`src/rtl/seq_divider_pkg.sv`:
```
// Shared definitions for the iterative signed divider: FSM encoding,
// default widths and the special operand values used for exception detection.
package seq_divider_pkg;

    localparam int DEF_WIDTH = 32;
    localparam int DEF_CNT_W = 6;

    localparam logic [DEF_WIDTH-1:0] INT_MIN = 32'h8000_0000;
    localparam logic [DEF_WIDTH-1:0] NEG_ONE = 32'hFFFF_FFFF;

    typedef enum logic [1:0] {
        ST_IDLE = 2'd0,
        ST_RUN  = 2'd1,
        ST_FIX  = 2'd2,
        ST_DONE = 2'd3
    } state_t;

endpackage

```
`src/rtl/div_step.sv`:
```
// One restoring shift-subtract step: shifts the next dividend bit into the
// partial remainder and keeps the difference only when it does not borrow.
module div_step
    import seq_divider_pkg::*;
#(
    parameter int WIDTH = DEF_WIDTH
) (
    input  logic [WIDTH-1:0] i_rem,
    input  logic             i_dvd_msb,
    input  logic [WIDTH:0]   i_div_mag,
    output logic [WIDTH-1:0] o_rem,
    output logic             o_q_bit
);

    logic [WIDTH:0] w_shift;
    logic [WIDTH:0] w_trial;

    assign w_shift = {i_rem, i_dvd_msb};

    // w_shift < 2*|B| <= 2^WIDTH, so the WIDTH+1-bit difference never
    // overflows and its top bit is a reliable sign.
    assign w_trial = w_shift + ~i_div_mag + (WIDTH+1)'(1);

    assign o_q_bit = ~w_trial[WIDTH];
    assign o_rem   = o_q_bit ? w_trial[WIDTH-1:0] : w_shift[WIDTH-1:0];

endmodule

```
`src/rtl/seq_divider.sv`:
```
// Iterative signed divider: 32 restoring steps on operand magnitudes, then a
// sign/exception fix-up cycle; fixed 33-cycle latency from start to done pulse.
module seq_divider
    import seq_divider_pkg::*;
#(
    parameter int WIDTH = DEF_WIDTH,
    parameter int CNT_W = DEF_CNT_W
) (
    input  logic             clock,
    input  logic             reset,
    input  logic             ctrl_DIV,
    input  logic [WIDTH-1:0] data_operandA,
    input  logic [WIDTH-1:0] data_operandB,
    output logic [WIDTH-1:0] data_result,
    output logic [WIDTH-1:0] data_remainder,
    output logic             data_exception,
    output logic             data_resultRDY,
    output logic             busy
);

    state_t r_state;
    state_t w_state_next;

    logic [CNT_W-1:0] r_cnt;
    logic [WIDTH-1:0] r_dvd;
    logic [WIDTH-1:0] r_rem;
    logic [WIDTH:0]   r_div_mag;
    logic [WIDTH-1:0] r_a_orig;
    logic             r_sign_a;
    logic             r_sign_b;
    logic             r_div_zero;
    logic             r_ovf;

    logic [WIDTH-1:0] r_result;
    logic [WIDTH-1:0] r_remainder;
    logic             r_exception;
    logic             r_rdy;

    logic [WIDTH:0]   w_a_ext;
    logic [WIDTH:0]   w_b_ext;
    logic [WIDTH:0]   w_a_mag;
    logic [WIDTH:0]   w_b_mag;
    logic [WIDTH-1:0] w_rem_next;
    logic             w_q_bit;
    logic             w_unused_a_mag_msb;

    // Magnitudes are formed one bit wider so that |INT_MIN| cannot wrap.
    assign w_a_ext = {data_operandA[WIDTH-1], data_operandA};
    assign w_b_ext = {data_operandB[WIDTH-1], data_operandB};
    assign w_a_mag = data_operandA[WIDTH-1] ? (~w_a_ext + (WIDTH+1)'(1)) : w_a_ext;
    assign w_b_mag = data_operandB[WIDTH-1] ? (~w_b_ext + (WIDTH+1)'(1)) : w_b_ext;

    // |A| <= 2^(WIDTH-1), so the extra bit of the dividend magnitude is always 0.
    assign w_unused_a_mag_msb = w_a_mag[WIDTH];

    div_step #(
        .WIDTH(WIDTH)
    ) u_step (
        .i_rem    (r_rem),
        .i_dvd_msb(r_dvd[WIDTH-1]),
        .i_div_mag(r_div_mag),
        .o_rem    (w_rem_next),
        .o_q_bit  (w_q_bit)
    );

    // NOTE: state registers use non-blocking assignments so every flop samples
    // pre-edge values; reset is synchronous and checked first so it wins.
    always_ff @(posedge clock) begin
        if (reset) begin
            r_state <= ST_IDLE;
        end else begin
            r_state <= w_state_next;
        end
    end

    // A start pulse restarts from any state, discarding the operation in flight.
    always_comb begin
        // NOTE: default first so every path assigns the output and no latch is inferred.
        w_state_next = r_state;
        if (ctrl_DIV) begin
            w_state_next = ST_RUN;
        end else begin
            case (r_state)
                ST_IDLE: w_state_next = ST_IDLE;
                ST_RUN:  w_state_next = (r_cnt == CNT_W'(WIDTH - 1)) ? ST_FIX : ST_RUN;
                ST_FIX:  w_state_next = ST_DONE;
                ST_DONE: w_state_next = ST_IDLE;
                default: w_state_next = ST_IDLE;
            endcase
        end
    end

    always_ff @(posedge clock) begin
        if (reset) begin
            r_cnt       <= '0;
            r_dvd       <= '0;
            r_rem       <= '0;
            r_div_mag   <= '0;
            r_a_orig    <= '0;
            r_sign_a    <= 1'b0;
            r_sign_b    <= 1'b0;
            r_div_zero  <= 1'b0;
            r_ovf       <= 1'b0;
            r_result    <= '0;
            r_remainder <= '0;
            r_exception <= 1'b0;
            r_rdy       <= 1'b0;
        end else begin
            r_rdy <= 1'b0;
            if (ctrl_DIV) begin
                r_a_orig   <= data_operandA;
                r_dvd      <= w_a_mag[WIDTH-1:0];
                r_div_mag  <= w_b_mag;
                r_sign_a   <= data_operandA[WIDTH-1];
                r_sign_b   <= data_operandB[WIDTH-1];
                r_div_zero <= (data_operandB == '0);
                r_ovf      <= (data_operandA == INT_MIN) && (data_operandB == NEG_ONE);
                r_rem      <= '0;
                r_cnt      <= '0;
            end else begin
                case (r_state)
                    ST_RUN: begin
                        // Dividend bits leave at the top while quotient bits enter at the bottom.
                        r_rem <= w_rem_next;
                        r_dvd <= {r_dvd[WIDTH-2:0], w_q_bit};
                        r_cnt <= r_cnt + CNT_W'(1);
                    end
                    ST_FIX: begin
                        r_rdy <= 1'b1;
                        if (r_div_zero) begin
                            r_result    <= '0;
                            r_remainder <= r_a_orig;
                            r_exception <= 1'b1;
                        end else if (r_ovf) begin
                            r_result    <= INT_MIN;
                            r_remainder <= '0;
                            r_exception <= 1'b1;
                        end else begin
                            r_result    <= (r_sign_a ^ r_sign_b) ? -r_dvd : r_dvd;
                            r_remainder <= r_sign_a ? -r_rem : r_rem;
                            r_exception <= 1'b0;
                        end
                    end
                    default: ;
                endcase
            end
        end
    end

    assign data_result    = r_result;
    assign data_remainder = r_remainder;
    assign data_exception = r_exception;
    assign data_resultRDY = r_rdy;
    assign busy           = (r_state == ST_RUN) || (r_state == ST_FIX);

endmodule

```
`config.mk`:
```
export PLATFORM = ihp-sg13g2
export DESIGN_NAME = seq_divider
export DESIGN_NICKNAME = d
export VERILOG_FILES = /design/src/rtl/seq_divider_pkg.sv /design/src/rtl/div_step.sv /design/src/rtl/seq_divider.sv
export SDC_FILE = /design/constraint.sdc
export NUM_CORES = 1
export LEC_CHECK = 0
export BUFFER_PORTS_ARGS = -buffer_cell sg13g2_buf_2
export CAP_MARGIN = 15
export CORE_ASPECT_RATIO = 0.7
export CORE_MARGIN = 17
export CORE_UTILIZATION = 61
export CTS_CLUSTER_SIZE = 6
export DETAILED_ROUTE_END_ITERATION = 7
export PLACE_DENSITY = 0.83
export RECOVER_POWER = 50
export SYNTH_ARGS = -nofsm -noshare
export SYNTH_HDL_FRONTEND = slang
export SYNTH_SLANG_ARGS = --single-unit
```
`constraint.sdc`:
```
create_clock -name clock -period 3.75 [get_ports clock]
set_input_delay 1.125 -clock clock [delete_from_list [all_inputs] [get_ports clock]]
set_output_delay 1.125 -clock clock [all_outputs]
set_load 0.05 [all_outputs]
```
==> results of run 1 <==
-- sequential cells by signal (all words and copies together), names as in the netlist, 2 cells and up --
signal          cells
data_remainder     32
data_result        32
r_a_orig           32
r_cnt               6
r_div_mag          32
r_dvd              32
r_rem              32
r_state             2
-- cell usage after synthesis --
cell type        instances
sg13g2_o21ai_1         122
sg13g2_nor4_1           10
sg13g2_a21o_2            1
sg13g2_nand3b_1          9
sg13g2_and3_1            4
sg13g2_nand2_1         226
sg13g2_a221oi_1         31
sg13g2_tiehi             1
sg13g2_and2_1           17
sg13g2_buf_2            25
sg13g2_nor2b_2           2
sg13g2_nor3_2            5
sg13g2_inv_1            53
sg13g2_nand2b_1         40
sg13g2_nand3_1          30
sg13g2_buf_4            13
sg13g2_or2_1            26
sg13g2_a22oi_1          42
sg13g2_buf_1           193
sg13g2_buf_8             3
sg13g2_nand2b_2          1
sg13g2_nor2b_1          25
sg13g2_a21o_1           11
sg13g2_dfrbpq_1        205
sg13g2_nor3_1           73
sg13g2_or3_1            15
sg13g2_nor4_2           10
sg13g2_nor2_1          249
sg13g2_a21oi_1         162
sg13g2_xnor2_1         134
sg13g2_xor2_1           42
sg13g2_or4_1            12
sg13g2_nor2_2            2
sg13g2_mux2_1            7
sg13g2_nand4_1          15
-- through the flow --
step | instances | setup WS (ns) | power, mW | area (sq um) | utilization, %
CTS | 2109 | 0.366 | 6.31 | 28900 | 71.9
global route | 2109 | 0.152 | 6.50 | 28800 | 71.5
floorplan | 2020 | 0.365 | 3.69 | 26600 | -
detailed placement | 2058 | 0.0773 | 3.83 | 26900 | 66.8
global placement | 2058 | 0.192 | 3.80 | 26900 | 66.8
finish | 2109 | 0.299 | 6.32 | 28800 | 71.5
-- metal layers --
layer / global-route usage (%) / vias up / wire, um
Metal4: 0.0999 / 0 / 2140
Metal1: - / 6497 / -
Metal5: 0 / - / 0
Metal3: 20.3 / 372 / 23900
Metal2: 28.5 / 5722 / 26300
-- cell type report --
class | instances | area [sq um]
fill | 1941 | 11500
tie | 205 | 1490
clock inverter | 2 | 16.3
clock buffer | 49 | 2030
multi-input combinational | 1323 | 12800
timing repair buffer | 272 | 2090
sequential | 205 | 10000
inverter | 53 | 288
-- final timing paths --
path         depth (start not counted)        startpoint         endpoint  slack (ns)
max                                 12  data_operandA[0]        r_dvd[31]        0.30
min reg2reg                          2   data_result[31]  data_result[31]        0.30
max reg2reg                         16         r_dvd[31]         r_rem[2]        0.59
min                                  2   data_result[31]  data_result[31]        0.30
-- worst reg2reg max path: cells and delay by family, from the launching register on --
kind,cells,stage delay [ns]
xor+xnor,1,0.08
buf+inv,3,0.60
flops,1,0.26
simple gates,7,1.14
compound gates,5,0.96
-- report_power, final --
group | switching, mW | internal, mW
combinational | 0.425 | 0.276
clock | 0.774 | 1.72
sequential | 0.0662 | 3.06
-- placed cells by master (no fill, tap or decap) --
cell             Yosys  routed
sg13g2_buf_8         3       9
sg13g2_nor2b_1      25      25
sg13g2_xnor2_1     134     134
sg13g2_a21o_2        1       1
sg13g2_nor4_2       10       9
sg13g2_nand3b_1      9       9
sg13g2_dfrbpq_1    205     205
sg13g2_or2_1        26      26
sg13g2_inv_4         0       1
sg13g2_mux2_1        7       7
sg13g2_buf_2        25      63
sg13g2_nand2b_1     40      40
sg13g2_and3_1        4       4
sg13g2_nor3_1       73      73
sg13g2_nor4_1       10      11
sg13g2_buf_1       193     209
sg13g2_tiehi         1     205
sg13g2_nor2_1      249     249
sg13g2_inv_1        53      54
sg13g2_nor3_2        5       5
sg13g2_a21o_1       11      11
sg13g2_buf_16        0      40
sg13g2_a22oi_1      42      42
sg13g2_nand3_1      30      30
sg13g2_nor2_2        2       2
sg13g2_a21oi_1     162     162
sg13g2_and2_1       17      17
sg13g2_nand2b_2      1       1
sg13g2_or4_1        12      12
sg13g2_nand4_1      15      15
sg13g2_o21ai_1     122     122
sg13g2_a221oi_1     31      31
sg13g2_or3_1        15      15
sg13g2_xor2_1       42      42
sg13g2_nor2b_2       2       2
sg13g2_nand2_1     226     226
-- kinds of logic (layout without fill, tap and decap cells) --
family / count (synthesis) / after routing / share of synthesized area [%]
other cells: 1 / 205 / 0.0290
compound gates: 369 / 369 / 14.5
buf+inv: 287 / 376 / 8.68
simple gates: 771 / 771 / 26.0
mux: 7 / 7 / 0.507
flops: 205 / 205 / 40.1
xor+xnor: 176 / 176 / 10.2
==> out/metrics.cfg, run 1 <==
[synth]
post_synth_main_area_contributors = sg13g2_dfrbpq_1, sg13g2_xnor2_1, sg13g2_nor2_1
cell_type_contributing_the_most_total_cell_area_after_synthesis = sg13g2_dfrbpq_1
ffs_latches_synth = 205
synthesis.area_per_instance_sq_um = 13.8
synth_sequential_area_ratio_pct = 40.1
synthesis.instances = 1816
yosysWarningCount = 1
post_synth_instance_area_sq_um = 25100
synth.top_cell.area_share_pct = 40.1
yosysUniqueCellTypes = 35

[clock_network]
worst_skew_pair.late_latency_ns = 0.30
numCtsBuffers = 44
htree_num_levels = 3
cts_tree = built
clock_tree.root_cell = sg13g2_buf_8
cts-root-to-sink-buffers = 3
clock_sink_count = 205
post_cts.repair.setup_buffers = 0
postCtsHoldBufs = 0
clk_pin_slew_worst_paths_ns = 0.02
post_cts_resize_count = 0

[run]
cap_viol_max_count = 0

[sta]
pins_over_their_fanout_limit = 0
report.final.slew_viol_count = 0
hold-worst-slack_ns = 0.296
max_slew_margin_pct = 76.1
finalSetupTns_ns = 0
final_period_minus_worst_setup_slack_ns = 3.45
final-setup-viol-count = 0
hold_viol = 0
layout_worst_path_cycle_share_pct = 92.0
fmax_ghz = 0.290
timing_worst_slew_pin_value_ns = 0.599
grt_setup_unrepaired = no
fin_worst_skew_ns = 0.00505

[die]
core_area_sq_um = 40200
fp.dieW_um = 276
tapcell.inserted = 0
io-pin-count = 134
num_rows = 44
die_area_sq_um = 56300
fp.dieH_um = 204
floorplan.initialDensity_pct = 62.3

[grt]
grt_max_degree = 9
antenna_violations_before_repair = 0
first_pass_grt_wire_length_mm = 82.5
via_count_of_the_first_global_routing_pass = 12538
overflow = 0
groute.usage.overall_pct = 12.0

[route]
ant_nets = 0
detail_route.drc_violations = 0
dr.pass1.iters = 5
drt-total-wl_mm = 52.3
avgRoutedWirePerCell_um = 24.8
detailroute.via_count = 12591
routed_via_density = 5.97
drt_iter0_drc = 702

[placement]
port-buffer-count = 133
place.detailed.hpwl_mm = 40.9
gp_congestion = 0.508

[power_and_ir_drop]
power.density_nw_per_um2 = 220
power.ir.vdd_worst_mv = 8.95
p_leak_nw = 876

[min_path]
min-delay-path-class = register to register

[final_layout]
final_nets = 2171
drive_above_1_share_pct = 6.31
syn2layout_area_growth_pct = 14.8
antenna_cells = 0

[worst_setup_path]
worstPathCellList = buf_1 -> or4_1 -> nor4_2 -> nand3b_1 -> nor4_2 -> nand3_1 -> or4_1 -> or2_1 -> or4_1 -> or3_1 -> or4_1 -> a221oi_1
crit_type = primary input to register
cp_data_arrival_time_ns = 3.61
critical-path-top-delay-family = simple AND/OR/NAND/NOR gates
timing.critical_path.fanout_max = 6
critPathMaxStageDelay_ns = 0.27
crit_path_frequent_cell = sg13g2_or4_1
cpMaxStageDelayCell = sg13g2_or4_1
crit_path_start_kind = primary input
required_ns = 3.91
critPathBufInv = 1
endpoint_kind = register

[status]
run_status = completed

Power figures use the tool's default switching activity.
==> run 2, diff against run 1 <==
==> constraint.sdc (replaced) <==
create_clock -name clock -period 3.5 [get_ports clock]
set_input_delay 1.05 -clock clock [delete_from_list [all_inputs] [get_ports clock]]
set_output_delay 1.05 -clock clock [all_outputs]
set_load 0.05 [all_outputs]
==> run 2 against run 1 <==
Critical path depth up 2. Utilization hardly changed. Cell count up 0.19%. Total power up 7.2%. Clock-buffer cell count did not move. Sequential cell count unchanged. Die area did not move. Largest power group unchanged.
==> out/metrics.cfg, run 2 (synthesis results as in run 1) <==
[power_and_ir_drop]
sequentialPowerShare_pct = 49.4
power_report.internal_total_mw = 5.42
switching_power_mw = 1.36
p_leak_nw = 874
power.density_nw_per_um2 = 235
switching_share_of_power_pct = 20.0
power.ir.vdd_worst_mv = 6.29
comb_power_share_pct = 11.1
power.share.clock_pct = 39.5

[final_layout]
syn2layout_area_growth_pct = 14.9
antenna_cells = 0
final_nets = 2175
layout.core_utilization_pct = 71.6
layout_common_cells = sg13g2_nor2_1, sg13g2_nand2_1, sg13g2_buf_1, sg13g2_dfrbpq_1, sg13g2_tiehi
drive_above_1_share_pct = 6.29
mostFrequentLayoutCell = sg13g2_nor2_1

[clock_network]
clock_sink_count = 205
cts-root-to-sink-buffers = 3
worst_skew_pair.late_latency_ns = 0.31
htree_num_levels = 3
numCtsBuffers = 44
post_cts.repair.setup_buffers = 0
clk_pin_slew_worst_paths_ns = 0.02
postCtsHoldBufs = 0
post_cts_resize_count = 0
clock_tree.root_cell = sg13g2_buf_8
cts_tree = built

[sta]
pins_over_their_fanout_limit = 0
layout_worst_path_cycle_share_pct = 93.4
fmax_ghz = 0.306
grt_setup_unrepaired = no
report.final.slew_viol_count = 0
finalSetupTns_ns = 0
fin_worst_skew_ns = 0.00943
max_slew_margin_pct = 78.4
final-setup-viol-count = 0
final_period_minus_worst_setup_slack_ns = 3.27
hold_viol = 0
timing_worst_slew_pin_value_ns = 0.542

[worst_setup_path]
worstReg2RegEnd = r_rem[5]
crit_type = primary input to register
endpoint_kind = register
required_ns = 3.69
crit_path_start_kind = primary input
reg2reg_slack_ns = 0.38
critical_path.reg2reg.startpoint = r_div_mag[0]
timing.critical_path.fanout_max = 6
cp_data_arrival_time_ns = 3.46
rr_worst_depth = 15

[route]
detailroute.via_count = 12596
drt-total-wl_mm = 52.0
drt_iter0_drc = 701
routed_via_density = 5.96
detail_route.drc_violations = 0
avgRoutedWirePerCell_um = 24.6
dr.pass1.iters = 5
ant_nets = 0

[min_path]
holdCritStartpoint = data_result[29]
hold_depth = 2
worstHoldEndpoint = data_result[29]
min-delay-path-class = register to register

[die]
num_rows = 44
floorplan.initialDensity_pct = 62.3
core_area_sq_um = 40200
tapcell.inserted = 0
io-pin-count = 134
fp.dieW_um = 276
fp.dieH_um = 204
die_area_sq_um = 56300

[placement]
port-buffer-count = 133
gp_congestion = 0.510
place.detailed.hpwl_mm = 40.6

[grt]
global_route.usage.metal2_pct = 28.2
gr_metal4_demand_resource_pct = 0.123
overflow = 0
grt-busiest-layer = Metal2
globalRoutemetal3Util_pct = 20.5
antenna_violations_before_repair = 0
via_count_of_the_first_global_routing_pass = 12778
groute.usage.overall_pct = 12.0
first_pass_grt_wire_length_mm = 82.2
grt_max_degree = 9

[status]
run_status = completed

[run]
cap_viol_max_count = 0

## run 2: stage by stage
stage | worst slack (ns) | power [mW] | std cells | hold WS [ns] | area (sq um)
4_1_cts | 0.286 | 6.76 | 2113 | 0.289 | 29000
5_1_grt | 0.0968 | 6.97 | 2113 | 0.306 | 28800
3_5_place_dp | 0.00832 | 4.10 | 2062 | 0.283 | 26900
2_1_floorplan | 0.190 | 3.95 | 2020 | 0.279 | 26600
6_report | 0.231 | 6.78 | 2113 | 0.286 | 28800
3_3_place_gp | 0.0816 | 4.07 | 2062 | 0.277 | 26900
## run 2: critical path, cell delays in order
cell and delay, ns:
sg13g2_buf_2 0.07, sg13g2_or4_1 0.26, sg13g2_nor4_2 0.21, sg13g2_nand3b_1 0.24, sg13g2_nor4_2 0.26, sg13g2_nand3_1 0.18, sg13g2_or4_1 0.23, sg13g2_or2_1 0.19
sg13g2_or4_1 0.23, sg13g2_or3_1 0.17, sg13g2_o21ai_1 0.11, sg13g2_xnor2_1 0.11, sg13g2_a21oi_1 0.09, sg13g2_nor2_2 0.05
## run 2: how the worst max path moves through the flow
stage	startpoint	endpoint	slack (ns)	cells after the start
6_report	data_operandA[0]	r_dvd[30]	0.23	14
5_1_grt	data_operandA[0]	r_dvd[30]	0.1	14
4_1_cts	data_operandA[0]	r_dvd[30]	0.29	14
3_5_place_dp	data_operandA[0]	r_dvd[30]	0.008	14
3_3_place_gp	data_operandA[0]	r_dvd[30]	0.08	14
2_1_floorplan	data_operandA[2]	r_dvd[30]	0.19	20
## run 2: power by group through the flow
stage / logic (mW) / registers (mW) / clock network (mW)
2_1_floorplan: 0.633 / 3.32 / 0
3_3_place_gp: 0.705 / 3.37 / 0
3_5_place_dp: 0.730 / 3.37 / 0
4_1_cts: 0.742 / 3.35 / 2.67
5_1_grt: 0.833 / 3.36 / 2.78
6_report: 0.755 / 3.35 / 2.67
## run 2: area by class of cell
type                       instances  area, sq um
fill                            1923        11400
multi-input combinational       1323        12800
tie                              205         1490
inverter                          53          288
clock inverter                     2         16.3
sequential                       205        10000
timing repair buffer             276         2120
clock buffer                      49         2030
## run 2: layer usage
layer / wire length [um] / vias to the layer above
Metal1: - / 6509
Metal2: 25800 / 5682
Metal3: 24100 / 398
Metal4: 2060 / 7
Metal5: 16 / -
==> run 3, diff against run 2 <==
--- a/config.mk
+++ b/config.mk
@@ -14,6 +14,7 @@
 export DETAILED_ROUTE_END_ITERATION = 7
 export PLACE_DENSITY = 0.83
 export RECOVER_POWER = 50
+export SETUP_SLACK_MARGIN = 0.5
 export SYNTH_ARGS = -nofsm -noshare
 export SYNTH_HDL_FRONTEND = slang
 export SYNTH_SLANG_ARGS = --single-unit
==> run 3 against run 2 <==
Utilization is 0.79 points higher. Via count increased by 2.2%. Highest routed layer unchanged. Worst setup slack improved by 0.064 ns. Sequential share of layout area fell by 0.38 points. Total power up 0.15%. Register-to-register slack improved by 0.27 ns. Worst hold slack improved by 0.0092 ns. Clock-buffer cell count is the same.
==> out/metrics.cfg, run 3 (synthesis results as in run 1) <==
[worst_setup_path]
endpoint_kind = register
required_ns = 3.68
crit_type = primary input to register
timing.critical_path.fanout_max = 4
cp_data_arrival_time_ns = 3.38
crit_path_start_kind = primary input

[placement]
gp_congestion = 0.515
pre_cts_slack_ns = 0.0290
placed_cells = 2062
port-buffer-count = 133
place.detailed.hpwl_mm = 41.1

[route]
routed_via_density = 5.98
metal4_wirelength_mm = 2.07
metal2_length_mm = 27.0
drt_iter0_drc = 588
detail_route.drc_violations = 0
avgRoutedWirePerCell_um = 24.7
detailroute.via_count = 12877
drt-total-wl_mm = 53.3
routed-wl-metal3_mm = 24.2
ant_nets = 0
dr.pass1.iters = 4

[grt]
gr_metal4_demand_resource_pct = 0.161
antenna_violations_before_repair = 0
via_count_of_the_first_global_routing_pass = 12708
global_route.usage.metal2_pct = 29.2
groute.usage.overall_pct = 12.2
globalRoutemetal3Util_pct = 20.3
overflow = 0
first_pass_grt_wire_length_mm = 83.7
grt-busiest-layer = Metal2
grt_max_degree = 9

[die]
core_area_sq_um = 40200
tapcell.inserted = 0
fp.dieH_um = 204
fp.dieW_um = 276
die_area_sq_um = 56300
num_rows = 44
floorplan.initialDensity_pct = 62.3
io-pin-count = 134

[min_path]
min-delay-path-class = register to register

[clock_network]
worst_skew_pair.late_latency_ns = 0.30
numCtsBuffers = 44
clock_tree.root_cell = sg13g2_buf_8
cts_tree = built
clk_pin_slew_worst_paths_ns = 0.02
htree_num_levels = 3
clock_sink_count = 205
cts-root-to-sink-buffers = 3

[sta]
report.final.slew_viol_count = 0
pins_over_their_fanout_limit = 0
finalSetupTns_ns = 0
timing_worst_slew_pin_value_ns = 0.533
fin_ws_ns = 0.295
fmax_ghz = 0.312
final_period_minus_worst_setup_slack_ns = 3.21
hold-worst-slack_ns = 0.296
hold_viol = 0
layout_worst_path_cycle_share_pct = 91.6
max_slew_margin_pct = 78.8
final-setup-viol-count = 0
grt_setup_unrepaired = yes
fin_worst_skew_ns = 0.00650

[final_layout]
ff_latch_area_sq_um = 10000
syn2layout_area_growth_pct = 16.1
drive_above_1_share_pct = 6.36
antenna_cells = 0
layout_common_cells = sg13g2_nor2_1, sg13g2_buf_1, sg13g2_nand2_1, sg13g2_dfrbpq_1, sg13g2_tiehi
multi_input_comb_area_sq_um = 12800
mostFrequentLayoutCell = sg13g2_nor2_1
fill_cells = 1912
final_cell_count_no_fill = 2153
final_nets = 2215

[status]
run_status = completed

[power_and_ir_drop]
p_leak_nw = 857
power.ir.vdd_worst_mv = 6.41
power.density_nw_per_um2 = 233

[run]
cap_viol_max_count = 0

## run 3: cell types whose count changed in the layout (fill, tap and decap cells not counted), sizes merged
cell  before  now
buf      325  365
## run 3: metrics by stage
stage          power [mW]  instance area, sq um  utilization (%)
5_1_grt              6.98                 29100             72.4
3_5_place_dp         4.11                 26900             66.9
2_1_floorplan        3.95                 26600                -
4_1_cts              6.77                 29100             72.4
6_report             6.79                 29100             72.4
3_3_place_gp         4.07                 26900             66.9
## run 3: worst paths after layout
check / start / endpoint / slack, ns / depth (start not counted)
min: data_result[29] / data_result[29] / 0.30 / 2
min reg2reg: data_result[29] / data_result[29] / 0.30 / 2
max reg2reg: r_rem[0] / data_remainder[30] / 0.65 / 13
max: data_operandA[0] / r_dvd[17] / 0.29 / 26
## run 3: layout make-up
type,instances,area share (%)
clock inverter,2,0.0561
tie,205,5.11
sequential,205,34.5
clock buffer,49,6.96
inverter,53,0.991
multi-input combinational,1323,44.0
timing repair buffer,316,8.40
## run 3: layer usage
metal / vias to the layer above / share of wire (%)
Metal2: 5897 / 51
Metal4: 3 / 3.9
Metal5: - / 0.023
Metal3: 384 / 45
Metal1: 6593 / -
## run 3: report_power, final
part	internal (mW)	switching (mW)
logic	0.302	0.463
registers	3.28	0.0703
clock network	1.84	0.830
## run 3: timing repair
action | 4_1_cts | 5_1_grt
cloned | 0 | 0
endpoints found under the setup margin | 5 | 45
hold buffers | 0 | 0
setup buffers | 22 | 18
gates resized for setup | 1 | 6
pin swaps | 10 | 24
hold endpoints to repair | 0 | 0
## run 3: critical path: stages
cell,delay [ns]
sg13g2_buf_1,0.08
sg13g2_or4_1,0.22
sg13g2_nor4_1,0.25
sg13g2_nand3b_1,0.13
sg13g2_buf_1,0.13
sg13g2_nor4_2,0.12
sg13g2_buf_1,0.10
sg13g2_buf_1,0.07
sg13g2_buf_1,0.06
sg13g2_buf_1,0.06
sg13g2_buf_1,0.07
sg13g2_buf_1,0.06
sg13g2_buf_1,0.06
sg13g2_buf_1,0.07
sg13g2_buf_1,0.06
sg13g2_buf_1,0.06
sg13g2_buf_1,0.06
sg13g2_buf_1,0.06
sg13g2_buf_1,0.07
sg13g2_buf_1,0.07
sg13g2_buf_1,0.07
sg13g2_buf_2,0.08
sg13g2_a21o_1,0.10
sg13g2_xnor2_1,0.09
sg13g2_a21oi_1,0.07
sg13g2_nor2_1,0.06
